--- src/rtl/pinmux_pkg.sv ---
// Shared definitions for the pin-routing break-before-make sequencer.
// Holds the FSM state type, the default group count and the index of each
// switched pin group (matching the sw12..sw15 mode switches).
package pinmux_pkg;

    localparam int unsigned NUM_GROUPS = 4;

    // Group indices; bit position in sw_req / sel / hiz.
    localparam int unsigned GRP_PS2   = 0;  // sw12
    localparam int unsigned GRP_VGA   = 1;  // sw13, VGA / pmodC
    localparam int unsigned GRP_AUDIO = 2;  // sw14, audio / pmodB
    localparam int unsigned GRP_UART  = 3;  // sw15, USB UART / Prop Plug

    typedef enum logic [1:0] {
        StIdle,
        StBreak,
        StMake
    } state_e;

endpackage

--- src/rtl/pinmux_sequencer_guard_timer.sv ---
// guard_timer: loadable down-counter used to time the break and settle windows.
//   clock         : clock
//   reset         : synchronous active-high reset, clears the count
//   load_i        : load load_value_i this cycle (takes priority over dec_i)
//   load_value_i  : value to load
//   dec_i         : decrement by one; saturates at zero
//   zero_o        : current count is zero
module guard_timer #(
    parameter int unsigned WIDTH = 4
) (
    input  logic             clock,
    input  logic             reset,
    input  logic             load_i,
    input  logic [WIDTH-1:0] load_value_i,
    input  logic             dec_i,
    output logic             zero_o
);

    logic [WIDTH-1:0] count_q, count_d;

    always_comb begin
        count_d = count_q;
        if (load_i) begin
            count_d = load_value_i;
        end else if (dec_i && (count_q != '0)) begin
            count_d = count_q - WIDTH'(1);
        end
    end

    always_ff @(posedge clock) begin
        if (reset) begin
            count_q <= '0;
        end else begin
            count_q <= count_d;
        end
    end

    assign zero_o = (count_q == '0);

endmodule

--- src/rtl/pinmux_sequencer.sv ---
// pinmux_sequencer: applies debounced routing-switch changes to the pad
// multiplexer selects one group at a time, tristating the group's pads for a
// guard window before the select flips and a settle window after it.
//   clock     : clock (slow_clk domain)
//   reset     : synchronous active-high reset
//   enable    : allow new transactions to start
//   sw_req    : requested select per group (debounced switch levels)
//   sel       : applied select per group
//   hiz       : force-tristate per group (at most one bit set)
//   core_hold : hold the core in reset while HOLD_GROUP is being swapped
//   busy      : transaction in progress
module pinmux_sequencer #(
    parameter int unsigned NUM_GROUPS    = pinmux_pkg::NUM_GROUPS,
    parameter int unsigned GUARD_CYCLES  = 16,
    parameter int unsigned SETTLE_CYCLES = 16,
    parameter int unsigned HOLD_GROUP    = pinmux_pkg::GRP_UART
) (
    input  logic                  clock,
    input  logic                  reset,
    input  logic                  enable,
    input  logic [NUM_GROUPS-1:0] sw_req,
    output logic [NUM_GROUPS-1:0] sel,
    output logic [NUM_GROUPS-1:0] hiz,
    output logic                  core_hold,
    output logic                  busy
);

    import pinmux_pkg::*;

    localparam int unsigned MAX_CYC = (GUARD_CYCLES > SETTLE_CYCLES) ? GUARD_CYCLES
                                                                      : SETTLE_CYCLES;
    localparam int unsigned CNT_W   = (MAX_CYC > 1) ? $clog2(MAX_CYC) : 1;
    localparam int unsigned GRP_W   = (NUM_GROUPS > 1) ? $clog2(NUM_GROUPS) : 1;

    state_e                state_q, state_d;
    logic [GRP_W-1:0]      grp_q, grp_d;
    logic [NUM_GROUPS-1:0] sel_q, sel_d;
    logic [NUM_GROUPS-1:0] hiz_q, hiz_d;
    logic                  core_hold_q, core_hold_d;
    logic                  busy_q, busy_d;

    logic [NUM_GROUPS-1:0] pending;
    logic                  grant_valid;
    logic [GRP_W-1:0]      grant_idx;

    logic                  tmr_load;
    logic [CNT_W-1:0]      tmr_value;
    logic                  tmr_dec;
    logic                  tmr_zero;

    // Fixed-priority grant: lowest pending index wins, so scan high to low.
    always_comb begin
        pending     = enable ? (sw_req ^ sel_q) : '0;
        grant_valid = |pending;
        grant_idx   = '0;
        for (int i = int'(NUM_GROUPS) - 1; i >= 0; i--) begin
            if (pending[i]) begin
                grant_idx = GRP_W'(i);
            end
        end
    end

    always_comb begin
        state_d     = state_q;
        grp_d       = grp_q;
        sel_d       = sel_q;
        hiz_d       = hiz_q;
        core_hold_d = core_hold_q;
        busy_d      = busy_q;
        tmr_load    = 1'b0;
        tmr_value   = '0;
        unique case (state_q)
            StIdle: begin
                if (grant_valid) begin
                    state_d             = StBreak;
                    grp_d               = grant_idx;
                    hiz_d               = '0;
                    hiz_d[grant_idx]    = 1'b1;
                    busy_d              = 1'b1;
                    core_hold_d         = (grant_idx == GRP_W'(HOLD_GROUP));
                    tmr_load            = 1'b1;
                    tmr_value           = CNT_W'(GUARD_CYCLES - 1);
                end
            end
            StBreak: begin
                if (tmr_zero) begin
                    // Sample the live switch level: a revert during the break
                    // leaves sel unchanged and the transaction simply finishes.
                    sel_d[grp_q] = sw_req[grp_q];
                    state_d      = StMake;
                    tmr_load     = 1'b1;
                    tmr_value    = CNT_W'(SETTLE_CYCLES - 1);
                end
            end
            StMake: begin
                if (tmr_zero) begin
                    hiz_d       = '0;
                    core_hold_d = 1'b0;
                    busy_d      = 1'b0;
                    state_d     = StIdle;
                end
            end
            default: begin
                state_d = StIdle;
            end
        endcase
    end

    assign tmr_dec = (state_q != StIdle);

    guard_timer #(
        .WIDTH (CNT_W)
    ) u_guard_timer (
        .clock        (clock),
        .reset        (reset),
        .load_i       (tmr_load),
        .load_value_i (tmr_value),
        .dec_i        (tmr_dec),
        .zero_o       (tmr_zero)
    );

    always_ff @(posedge clock) begin
        if (reset) begin
            state_q     <= StIdle;
            grp_q       <= '0;
            sel_q       <= '0;
            hiz_q       <= '0;
            core_hold_q <= 1'b0;
            busy_q      <= 1'b0;
        end else begin
            state_q     <= state_d;
            grp_q       <= grp_d;
            sel_q       <= sel_d;
            hiz_q       <= hiz_d;
            core_hold_q <= core_hold_d;
            busy_q      <= busy_d;
        end
    end

    assign sel       = sel_q;
    assign hiz       = hiz_q;
    assign core_hold = core_hold_q;
    assign busy      = busy_q;

endmodule

--- config.mk ---
export PLATFORM = ihp-sg13g2
export DESIGN_NAME = pinmux_sequencer
export DESIGN_NICKNAME = d
export VERILOG_FILES = /design/src/rtl/pinmux_pkg.sv /design/src/rtl/pinmux_sequencer_guard_timer.sv /design/src/rtl/pinmux_sequencer.sv
export SDC_FILE = /design/constraint.sdc
export NUM_CORES = 1
export LEC_CHECK = 0
export BUFFER_PORTS_ARGS = -buffer_cell sg13g2_buf_2
export CORE_AREA = 18 18 81 84
export CTS_CLUSTER_SIZE = 5
export DETAILED_ROUTE_END_ITERATION = 6
export DIE_AREA = 0 0 99 102
export PLACE_DENSITY = 0.66
export SETUP_SLACK_MARGIN = 0.4
export SLEW_MARGIN = 10
export SYNTH_ARGS = -nofsm -noshare
export SYNTH_HDL_FRONTEND = slang
export SYNTH_HIERARCHICAL = 1
export SYNTH_SLANG_ARGS = --single-unit
--- constraint.sdc ---
create_clock -name clock -period 2.7 [get_ports clock]
set_input_delay 0.675 -clock clock [delete_from_list [all_inputs] [get_ports clock]]
set_output_delay 0.675 -clock clock [all_outputs]
set_load 0.02 [all_outputs]
# After elaboration in Yosys (flattened, before gate mapping)
# Cells that the tools add are included.
dict set report word_totals {
  word_cells 65
  output_inout_bits 10
  input_bits 7
  ff_bits 18
}
dict set report op_classes {
  n_lt_le_gt_ge 4
  muxes 32
  bitwise 1
  reduce_logical 14
  add_sub_neg 1
  n_eq_ne 6
}
# operator n
set ops {}
lappend ops {{two-way mux 4 bit} 7}
lappend ops {{one-hot mux 4 bit (2 select lines)} 2}
lappend ops {{two-way mux 2 bit} 7}
lappend ops {{two-way mux 1 bit} 8}
lappend ops {{< comparator 2 x 3 -> 1 bit, second input constant} 2}
lappend ops {{inequality test 2 bit, second input constant} 3}
lappend ops {{one-hot mux 1 bit (2 select lines)} 3}
lappend ops {{one-hot mux 2 bit (3 select lines)} 1}
lappend ops {{AND reduction 3 bit} 2}
lappend ops {{nonzero test 2 bit} 3}
lappend ops {{bitwise mux 4 bit} 1}
lappend ops {{demux 1 bit (select 2 bit)} 2}
lappend ops {{== test 2 bit, second input constant} 2}
lappend ops {{greater-or-equal comparator 2 x 1 -> 1 bit, second input constant} 2}
lappend ops {{logical NOT 4 bit} 1}
lappend ops {{AND reduction 2 bit} 2}
lappend ops {{nonzero test 4 bit} 1}
lappend ops {{OR reduction 4 bit} 1}
lappend ops {{subtractor 4 x 1 -> 4 bit, second input constant} 1}
lappend ops {{XOR 4 bit} 1}
lappend ops {{logical AND 1 bit} 3}
lappend ops {{binary-select mux 1 bit (select 2 bit)} 1}
lappend ops {{== test 2 x 1 -> 1 bit, second input constant} 1}
lappend ops {{logical NOT 2 bit} 1}

# Depth between registers and ports, before layout
# Gate-level depths: netlist of run 1.
dict set report logic_depth {
  depth_word 12
  depth_mapped 7
  depth_no_buf 7
}

# Hierarchy
# The synthesis of run 1 kept the hierarchy.
# module instances cells_each area_per_inst_um2 seq_area_each_um2
set modules_own_cells {}
lappend modules_own_cells {pinmux_sequencer 1 87 1382.5 636.9}
lappend modules_own_cells {guard_timer 1 29 446.3 196.0}

# Least setup slack after synthesis of run 1
# OpenSTA, ideal clock, no wires.
dict set report synth_timing {
  path_kind {input-to-reg}
  startpoint {input sw_req[1]}
  endpoint {register u_guard_timer.count_q[2]}
  path_slack_ns 1.028
  arrival_time_ns 1.547
  n_path_buf 0
  cell_stages 7
  t_required_ns 2.575
  cell_sequence {xnor2_1 -> and4_2 -> nand2b_2 -> nand2_1 -> or2_1 -> a21oi_1 -> nor4_1}
}
dict set report synth_between {
  elab_chain_cells 6
  word_cells_on_any_way 9
}
# item line_no
set synth_rtl {}
lappend synth_rtl {{start: declaration} pinmux_sequencer.sv:21} ;# input logic [NUM_GROUPS-1:0] sw_req,
lappend synth_rtl {{XOR 4 bit (*)} pinmux_sequencer.sv:53} ;# pending = enable ? (sw_req ^ sel_q) : '0;
lappend synth_rtl {{two-way mux 4 bit (*)} pinmux_sequencer.sv:53}
lappend synth_rtl {{OR reduction 4 bit (*)} pinmux_sequencer.sv:54} ;# grant_valid = |pending;
lappend synth_rtl {{two-way mux 1 bit (*)} pinmux_sequencer.sv:74} ;# if (grant_valid) begin
lappend synth_rtl {{one-hot mux 1 bit (2 select lines) (*)} pinmux_sequencer.sv:72} ;# unique case (state_q)
lappend synth_rtl {{named net tmr_load} pinmux_sequencer.sv:46} ;# logic tmr_load;
lappend synth_rtl {{two-way mux 4 bit or nonzero test 2 bit (tied branches)} n/a}
lappend synth_rtl {{end signal: assignment} pinmux_sequencer_guard_timer.sv:34} ;# count_q <= count_d;
lappend synth_rtl {{end: declaration} pinmux_sequencer_guard_timer.sv:19} ;# logic [WIDTH-1:0] count_q, count_d;
# The timed path passes the listed nets; every way through them passes the cells marked *.
# A chain may end at the register's enable or synchronous reset.

# Final worst setup path of run 1
dict set report layout_timing {
  startpoint {input sw_req[0]}
  endpoint {register u_guard_timer.count_q[2]}
}
# Same word-level chain as after synthesis.

==> results of run 1 <==
==> cell usage in the layout, fill, tap and decap left out, types with 2 or more instances in the layout <==
| cell type | n |
|---|---|
| a21oi_1 | 6 |
| a221oi_1 | 3 |
| a22oi_1 | 3 |
| and2_1 | 7 |
| and3_1 | 2 |
| buf_1 | 4 |
| buf_2 | 21 |
| dfrbpq_1 | 17 |
| inv_1 | 15 |
| mux2_1 | 4 |
| nand2_1 | 8 |
| nand2b_1 | 3 |
| nand2b_2 | 2 |
| nand3_1 | 2 |
| nand3b_1 | 3 |
| nand4_1 | 2 |
| nor2_1 | 4 |
| nor2b_1 | 6 |
| nor3_1 | 5 |
| nor4_1 | 2 |
| o21ai_1 | 8 |
| tiehi | 17 |
| xnor2_1 | 4 |
| xor2_1 | 3 |
==> worst max-delay path, cell delays in order <==
cell and delay [ps]:
buf_2 70, xnor2_1 120, and4_2 240, nand2b_2 120
nand2_1 120, buf_1 160, or2_1 130, a21oi_1 70
nor4_1 50
==> area by class of cell <==
cell class / instances / area (um2) / share of cell area, %
timing repair buffer: 20 / 174 / 8.07
inverter: 12 / 65.3 / 3.03
clock buffer: 5 / 45.4 / 2.10
sequential: 17 / 833 / 38.6
multi-input combinational: 83 / 902 / 41.8
clock inverter: 3 / 16.3 / 0.756
tie: 17 / 123 / 5.71
==> sequential cells by signal, indices dropped and copies added, names as in the netlist <==
name                   cells
u_guard_timer/count_q      4
state_q                    2
busy                       1
grp_q                      2
sel                        4
hiz                        4
==> synth_stat cells, types with 2 or more instances <==
cell / count / area (um2)
a21oi_1: 6 / 54.4
a221oi_1: 3 / 43.5
a22oi_1: 3 / 32.5
and2_1: 7 / 63.5
and3_1: 2 / 25.4
buf_1: 2 / 14.5
dfrbpq_1: 17 / 833
inv_1: 12 / 65.3
mux2_1: 4 / 72.6
nand2_1: 8 / 58.1
nand2b_1: 3 / 27.2
nand2b_2: 2 / 29.0
nand3_1: 2 / 18.1
nand3b_1: 3 / 38.1
nand4_1: 2 / 21.8
nor2_1: 4 / 29.0
nor2b_1: 6 / 54.4
nor3_1: 5 / 45.4
nor4_1: 2 / 21.8
o21ai_1: 8 / 72.6
tiehi: 2 / 14.5
xnor2_1: 4 / 58.1
xor2_1: 3 / 43.5
==> routing by layer <==
layer   track usage [%]  wire, um  vias up
Metal5                0         0        -
Metal3             7.13      1240       18
Metal1                -         -      472
Metal4                0        65        0
Metal2             12.5      1710      369
==> power groups by stage <==
stage	combinational [W]	clock, W	sequential [W]
final	0.000140	0.000100	0.000400
after global routing	0.000159	0.000121	0.000402
after CTS	0.000141	0.000106	0.000400
after detailed placement	0.000139	0	0.000406
after global placement	0.000137	0	0.000404
after floorplan	0.0000991	0	0.000406
==> stage by stage <==
stage	power [W]	worst slack (ps)	util [%]	hold WS, ps
2_1_floorplan	0.000505	1030	-	320
5_1_grt	0.000683	875	53.8	325
6_report	0.000641	1020	53.8	304
4_1_cts	0.000646	1020	53.8	308
3_5_place_dp	0.000545	812	52.3	290
3_3_place_gp	0.000541	842	52.3	288
==> cells by family after synthesis <==
kind of cell / Yosys count
muxes: 5
buffers and inverters: 14
AOI/OAI and AO/OA: 21
and+or+nand+nor: 50
DFF: 17
xor gates and xnor gates: 7
other: 2
==> worst paths after layout <==
check | from | depth (start not counted) | endpoint
worst min-delay path | hiz[1] | 2 | hiz[1]
worst min register to register | hiz[1] | 2 | hiz[1]
worst max-delay path | sw_req[0] | 9 | u_guard_timer/count_q[2]
worst max register to register | u_guard_timer/count_q[1] | 7 | u_guard_timer/count_q[2]
==> run summary, run 1 <==
Port Buffers - 16
Worst Hold Class - reg -> reg
I/O pins - 17
Leakage - 121 nW
Max-slew violations - 0
Rows - 17
Drt drc - 0
Post-cts resize count - 0
Post-Layout Cell Count - 157
Setup Buffers After CTS - 0
CP max FO - 8
Switching power - 0.000159 W
Worst Path Required - 2780 ps
Syn Inst Count - 116
Drt first-iter violations - 43
Xor/xnor share of the synthesized area - 5.56%
Initial core utilization - 45.6%
All-layer global routing usage - 4.77%
Mux cell area share after synthesis - 5.06%
Cts bufs inserted - 5
Pins over their fanout limit - 0
Total number of yosys warnings - 4
Max clock buf depth - 2
Diode count - 0
CP arrival - 1760 ps
Net count, final - 163
Avg WL per Cell - 19.2 um
Run status - complete, no violations
Core box area - 0.00401 mm2
Synth cell types - 29
Clk network pwr share - 15.7%
Hold Buf Count CTS - 0
Mapped Area - 0.00183 mm2
Largest net degree at the start of global routing - 9
Vias - 859
Fin. Hold Viols - 0
Worst-margin pin slew - 320 ps
Largest family of logic cells by synthesized area - simple AND/OR/NAND/NOR gates
DP Cell Count - 149
Vias per std cell - 5.47
Mapped Avg Cell Area - 15.8 um2
Crit path capture type - flip-flop
H-tree lvl count - 2
Clock Sinks - 17
Compound-cell area share of the yosys netlist - 11.8%
DP Area - 0.00210 mm2
Final Cycle Share - 62.2%
Die footprint - 0.0101 mm2
First-pass GRT wire length - 5120 um
Achievable Freq - 595 MHz
Sum Neg Setup Slack - 0 ps
Share of power burned in registers - 62.4%
Gpl congestion - 0.442
Slew margin rel. - 87.2%
Fillers - 240
Flop2flop setup slack - 1110 ps
Post-detail-place hpwl - 2340 um
Synth Register Bits - 17
Well Taps - 0
Register area share after synthesis - 45.5%
Die extent in x - 99 um
First drt pass iteration count - 4
Max-Cap Viols - 0
Ys flop type - dfrbpq_1
Die height - 102 um
P_int - 0.000481 W
Grt ovf - 0
Max VDD drop - 2.22 mV
Critical path type - in -> reg
CTS tree - done
Sw frac - 24.9%
Setup Skew - 5.11 ps
Layout cell share with drive strength beyond 1 - 16.6%
Root Driver - buf_2
Routed Antenna Nets - 0
Vias in the first global route - 854
Combinational fraction of design power - 21.9%
RSZ-0062 raised after global routing - false
Worst setup SP type - input pin
Final WL - 3020 um
Simple-Gate Fraction of Synth Area - 26.9%
Reg clk slew, reported paths - 60 ps
Minimum clock period - 1680 ps
PD cells - 297 mW/mm2
Post-Layout Inst Area - 0.00216 mm2
Worst-Skew Late Latency - 190 ps
Layout area overhead - 18.1%
Final Setup Violations - 0
Initial antenna violation count - 0
(Power assumes the default switching activity.)
==> run 2, diff against run 1 <==
Settings changed: ABC_AREA set to 1, CORE_AREA 18 18 81 84 to not set, CORE_UTILIZATION set to 49, DIE_AREA 0 0 99 102 to not set, PLACE_DENSITY 0.66 to 0.71.
Clock period 2.7 ns to 1.5 ns, I/O delays scaled along.
==> run summary, run 2 <==
Run status - complete, no violations
Worst-margin pin slew - 187 ps (-133 ps)
Synth area leader - dfrbpq_1
Core box area - 0.00377 mm2 (-5.9%)
Die footprint - 0.00963 mm2 (-4.7%)
Leakage - 92.5 nW (-24%)
Initial antenna violation count - 0 (unchanged)
PD cells - 731 mW/mm2 (+150%)
Worst Hold Class - reg -> reg
Commonest non-fill, non-tap cell in the layout - buf_2
Die height - 98.1 um (-3.8%)
Mapped Area - 0.00195 mm2 (+6.7%)
Rows - 16 (-1)
All-layer global routing usage - 5.62% (+0.86 points)
Net count, final - 208 (+28%)
Avg WL per Cell - 18.1 um (-5.6%)
DP Area - 0.00223 mm2 (+6.2%)
Die extent in x - 98.1 um (-0.89%)
Max-slew violations - 0 (unchanged)
Layout area overhead - 26.4%
Most area-consuming cells after synthesis - dfrbpq_1 43%, nand3_1 7.4%, nand2_1 7.1%
Drt first-iter violations - 56 (+30%)
Clock Sinks - 17 (unchanged)
Port Buffers - 16 (unchanged)
Most frequent cells in the layout - 24 x buf_2, 17 x inv_1, 17 x nand2_1, 17 x tiehi
Vias - 1039 (+21%)
Drt drc - 0 (unchanged)
Worst Path Required - 1570 ps (-1210 ps)
Crit path capture type - flip-flop
Total number of yosys warnings - 4 (unchanged)
Post-detail-place hpwl - 2540 um (+8.4%)
CP arrival - 1210 ps (-550 ps)
Post-Layout Inst Area - 0.00247 mm2 (+14%)
Well Taps - 0 (unchanged)
Slew margin rel. - 92.5% (+5.3 points)
First drt pass iteration count - 4 (unchanged)
Max VDD drop - 7.21 mV (+220%)
Vias in the first global route - 1006 (+18%)
Yosys top cell area share - 42.7% (-2.9 points)
First-pass GRT wire length - 5850 um (+14%)
Largest net degree at the start of global routing - 9 (unchanged)
Minimum clock period - 1140 ps
Cts bufs inserted - 5 (unchanged)
Vias per std cell - 5.14 (-6.0%)
Synth Register Bits - 17 (unchanged)
Worst-Skew Late Latency - 190 ps (about the same)
Register area share after synthesis - 42.7% (-2.9 points)
CP max FO - 6 (-2)
Max clock buf depth - 2 (unchanged)
Reg clk slew, reported paths - 50 ps (about the same)
RSZ-0062 raised after global routing - true
Final Setup Violations - 0 (unchanged)
H-tree lvl count - 2 (unchanged)
Worst setup SP type - flip-flop
Final WL - 3660 um (+21%)
Syn Inst Count - 144 (+24%)
Sum Neg Setup Slack - 0 ps (unchanged)
I/O pins - 17 (unchanged)
Gpl congestion - 0.451 (+2.2%)
Mapped Avg Cell Area - 13.6 um2 (-14%)
Final Cycle Share - 75.8%
Diode count - 0 (unchanged)
Critical path type - reg -> reg
Grt ovf - 0 (unchanged)
Initial core utilization - 51.7% (+6.1 points)
CTS tree - done
Synth cell types - 21 (-28%)
Commonest cells post-synth - 19 x nand2_1, 17 x dfrbpq_1, 16 x inv_1, 16 x nand3_1, 16 x nor2_1
Layout cell share with drive strength beyond 1 - 32.7% (+16 points)
Achievable Freq - 879 MHz
Fin. Hold Viols - 0 (unchanged)
Routed Antenna Nets - 0 (unchanged)
Setup Skew - 3.25 ps (-1.87 ps)
Root Driver - buf_2
Ys flop type - dfrbpq_1
Max-Cap Viols - 0 (unchanged)
Top-count cell post-synth - nand2_1
Pins over their fanout limit - 0 (unchanged)
-- run 2: cell types whose count changed after synthesis, moves of 4 or more --
cell | before | now
and2_1 | 7 | 0
nor2b_1 | 6 | 0
nor2_1 | 4 | 16
inv_1 | 12 | 16
a21oi_1 | 6 | 14
nor2_2 | 0 | 11
mux2_1 | 4 | 0
nand2_2 | 0 | 8
nand3_1 | 2 | 16
nand2_1 | 8 | 19
nor3_2 | 0 | 4
-- run 2: power breakdown --
| part | total (W) | internal, W | switching [W] |
|---|---|---|---|
| registers | 0.000853 | 0.000785 | 0.0000681 |
| clock network | 0.000172 | 0.0000720 | 0.0000999 |
| logic | 0.000779 | 0.000318 | 0.000460 |
| total | 0.00180 | 0.00117 | 0.000628 |
-- run 2: cells by family after synthesis --
group,synth area share (%)
AOI/OAI and AO/OA,10.0
and+or+nand+nor,37.1
buffers and inverters,6.51
DFF,42.7
xor gates and xnor gates,2.97
other,0.743
-- run 2: metal layers --
layer	wire length (um)	GRT usage, %	vias up
Metal1	-	-	572
Metal5	2	0	-
Metal4	100	0.365	2
Metal2	2230	15.5	443
Metal3	1330	7.74	22
-- run 2: cell type report --
cell class,count,area (um2)
Fill cell,211,1310
Multi-Input combinational cell,104,1020
Sequential cell,17,836
Timing Repair Buffer,36,303
Inverter,20,127
Tie cell,17,123
Clock buffer,5,45.4
Clock inverter,3,16.3
-- run 2: repair_timing --
action                                  in CTS  in global routing
gates resized for setup                      4                 11
hold buffers                                 0                  0
gates cloned                                 0                  0
setup buffers                               13                  4
endpoints found under the setup margin      12                 14
pin swaps                                    8                  7
-- run 2: path summary, 6_finish.rpt --
check | from | slack, ps | to | depth (start not counted)
setup / recovery | u_guard_timer/count_q[1] | 360 | u_guard_timer/count_q[1] | 9
hold / removal | busy | 310 | busy | 2
setup reg to reg | u_guard_timer/count_q[1] | 360 | u_guard_timer/count_q[1] | 9
hold reg to reg | busy | 310 | busy | 2
-- run 2: per-stage QoR --
step | util, % | instances | worst slack, ps | hold WS [ps] | power, W
detailed placement | 59.0 | 177 | 141 | 291 | 0.00144
floorplan | - | 159 | 288 | 276 | 0.00129
CTS | 63.4 | 198 | 405 | 308 | 0.00170
finish | 65.4 | 202 | 362 | 305 | 0.00180
global route | 65.4 | 202 | 256 | 329 | 0.00192
global placement | 59.0 | 177 | 207 | 293 | 0.00142
-- run 2: worst max-delay path: stages (launching register included) --
cell	delay, ps
dfrbpq_2	210
nor2_2	70
nand3_1	110
inv_1	70
nand3_1	110
buf_2	120
nand2_2	70
buf_2	100
o21ai_1	80
nor3_2	70
==> run 3, diff against run 2 <==
Settings changed: PLACE_DENSITY 0.71 to 0.68.
Clock period 1.5 ns to 1.15 ns, I/O delays scaled along.
==> run summary, run 3 (synthesis gave the netlist of run 2 again) <==
Run status - complete, but fails checks
Failing checks - setup timing
Largest net degree at the start of global routing - 9 (unchanged)
Hold Buf Count CTS - 0 (unchanged)
I/O pins - 17 (unchanged)
Avg WL per Cell - 18.0 um (-0.94%)
Setup Skew - 9.92 ps (+6.67 ps)
Worst Setup EP - u_guard_timer/count_q[0]
Reg clk slew, reported paths - 60 ps (about the same)
Core box area - 0.00377 mm2 (unchanged)
First-pass GRT wire length - 6190 um (+5.8%)
Final core occ - 77.1% (+12 points)
Fin. Hold Viols - 0 (unchanged)
Drt drc - 0 (unchanged)
Max VDD drop - 10.5 mV (+46%)
Final Setup Violations - 2 (+2)
Final WL - 3970 um (+8.4%)
Most frequent cells in the layout - 31 x buf_1, 20 x nor2_2, 17 x tiehi
Post-route setup slack - -6.47 ps (-369 ps)
Grt Metal4 use - 0% (-0.36 points)
DR WL Metal3 - 1390 um (+4.5%)
Slew margin rel. - 92.3% (-0.27 points)
Commonest non-fill, non-tap cell in the layout - buf_1
Metal4 wire length - 215 um (+110%)
Critical path cell sequence - nor2_2, nand3_1, buf_1, buf_1, buf_1, buf_1, buf_1, buf_2, nand2_2, xor2_1, a21oi_1
Vias per std cell - 5.20 (+1.1%)
All-layer global routing usage - 5.96% (+0.33 points)
Rows - 16 (unchanged)
Port Buffers - 16 (unchanged)
Combinational fraction of design power - 48.3% (+5.1 points)
Post-detail-place hpwl - 2610 um (+2.9%)
Die footprint - 0.00963 mm2 (unchanged)
Grt ovf - 0 (unchanged)
Most frequent CP cell - buf_1
CP max FO - 3 (-3)
Levels on crit path - 11 (+2)
R2R cell count - 11 (+2)
RSZ-0062 raised after global routing - true
Net count, final - 227 (+9.1%)
FF-to-FF End - u_guard_timer/count_q[0]
Layout cell share with drive strength beyond 1 - 41.6% (+9.0 points)
Clock Sinks - 17 (unchanged)
Crit path max-delay cell type - dfrbpq_2
Fillers - 157 (-26%)
First drt pass iteration count - 4 (unchanged)
Critical Path Source - u_guard_timer/count_q[0]
Crit path capture type - flip-flop
Gpl congestion - 0.470 (+4.2%)
Drt first-iter violations - 92 (+64%)
Die height - 98.1 um (unchanged)
Initial core utilization - 51.7% (unchanged)
Wire length on Metal2 - 2370 um (+6.1%)
CP arrival - 1240 ps (+30 ps)
Worst-margin pin slew - 194 ps (+6.82 ps)
Layout area overhead - 49.1%
Sw frac - 33.7% (-1.1 points)
Pins over their fanout limit - 0 (unchanged)
Critical path's largest stage delay - 200 ps (about the same)
Pre-CTS WS - -52.6 ps (-194 ps)
Initial antenna violation count - 0 (unchanged)
Vias in the first global route - 1039 (+3.3%)
Worst Hold Class - in -> reg
Grt Metal3 use - 7.93% (+0.19 points)
Metal2 Track Usage GR - 17.1% (+1.7 points)
Leakage - 81.1 nW (-12%)
Achievable Freq - 865 MHz (-1.6%)
Minimum clock period - 1160 ps (+18.9 ps)
Die extent in x - 98.1 um (unchanged)
Flop2flop setup slack - -6 ps (-370 ps)
Hold WS - 270 ps (-35.2 ps)
Worst Path Required - 1230 ps (-340 ps)
Buf+Inv Stages, Crit Path - 6 (+3)
Vias - 1149 (+11%)
H-tree lvl count - 2 (unchanged)
PD cells - 908 mW/mm2 (+24%)
GRT busiest layer - Metal2
Clk network pwr share - 8.8% (-0.7 points)
Cts bufs inserted - 5 (unchanged)
Crit-path leading delay family - buffers and inverters
Switching power - 0.000890 W (+42%)
Diode count - 0 (unchanged)
Max-slew violations - 0 (unchanged)
P_int - 0.00175 W (+49%)
Reg2reg start - u_guard_timer/count_q[0]
Share of power burned in registers - 42.9% (-4.4 points)
Worst setup SP type - flip-flop
HP Start - reset
Root Driver - buf_2
Well Taps - 0 (unchanged)
Worst-Skew Late Latency - 190 ps (about the same)
Max clock buf depth - 2 (unchanged)
Final Cycle Share - 101% (+25 points)
CTS tree - done
Critical path type - reg -> reg
Max-Cap Viols - 0 (unchanged)
Routed Antenna Nets - 0 (unchanged)
## run 3: cell type report
class,instances,area (um2),area share (%)
Clock buffer,5,45.4,1.56
Tie cell,17,123,4.24
Multi-Input combinational cell,104,1060,36.5
Sequential cell,17,853,29.3
Timing Repair Buffer,55,675,23.2
Inverter,20,136,4.68
Clock inverter,3,16.3,0.561
## run 3: what timing repair did
action / in CTS / in global routing
setup endpoints to repair: 27 / 27
resized for setup: 32 / 19
setup buffers: 13 / 14
pin swaps: 4 / 19
## run 3: power by group through the flow
stage | clock network [W] | registers, W | logic [W]
after floorplan | 0 | 0.00114 | 0.000577
after global placement | 0 | 0.00112 | 0.000826
after detailed placement | 0 | 0.00112 | 0.000843
after CTS | 0.000238 | 0.00113 | 0.00104
after global routing | 0.000264 | 0.00115 | 0.00139
final | 0.000234 | 0.00113 | 0.00128
## run 3: worst min-delay path by stage
stage | endpoint | slack (ps) | cells past startpoint
finish | busy | 270 | 2
global route | busy | 260 | 2
CTS | busy | 270 | 2
detailed placement | busy | 290 | 2
global placement | busy | 300 | 2
floorplan | u_guard_timer/count_q[3] | 280 | 2
## run 3: per-stage QoR
stage / power (W) / setup TNS (ps) / area [um2] / instances
2_1_floorplan: 0.00172 / -71.6 / 2090 / 159
3_3_place_gp: 0.00194 / 0 / 2320 / 186
3_5_place_dp: 0.00197 / -135 / 2320 / 186
4_1_cts: 0.00241 / 0 / 2720 / 207
5_1_grt: 0.00280 / -609 / 2910 / 221
6_report: 0.00264 / -8.01 / 2910 / 221
## run 3: worst register-to-register path: cells and delay by family, from the launching register on
| kind | cells | stage delay [ps] |
|---|---|---|
| buf+inv | 6 | 430 |
| compound gates | 1 | 60 |
| simple gates | 3 | 240 |
| flops | 1 | 200 |
| xor+xnor | 1 | 110 |
## run 3: per-layer routing
layer	vias to the layer above	share of wire [%]
Metal5	-	0
Metal4	0	5.4
Metal3	46	35
Metal2	498	60
Metal1	605	-
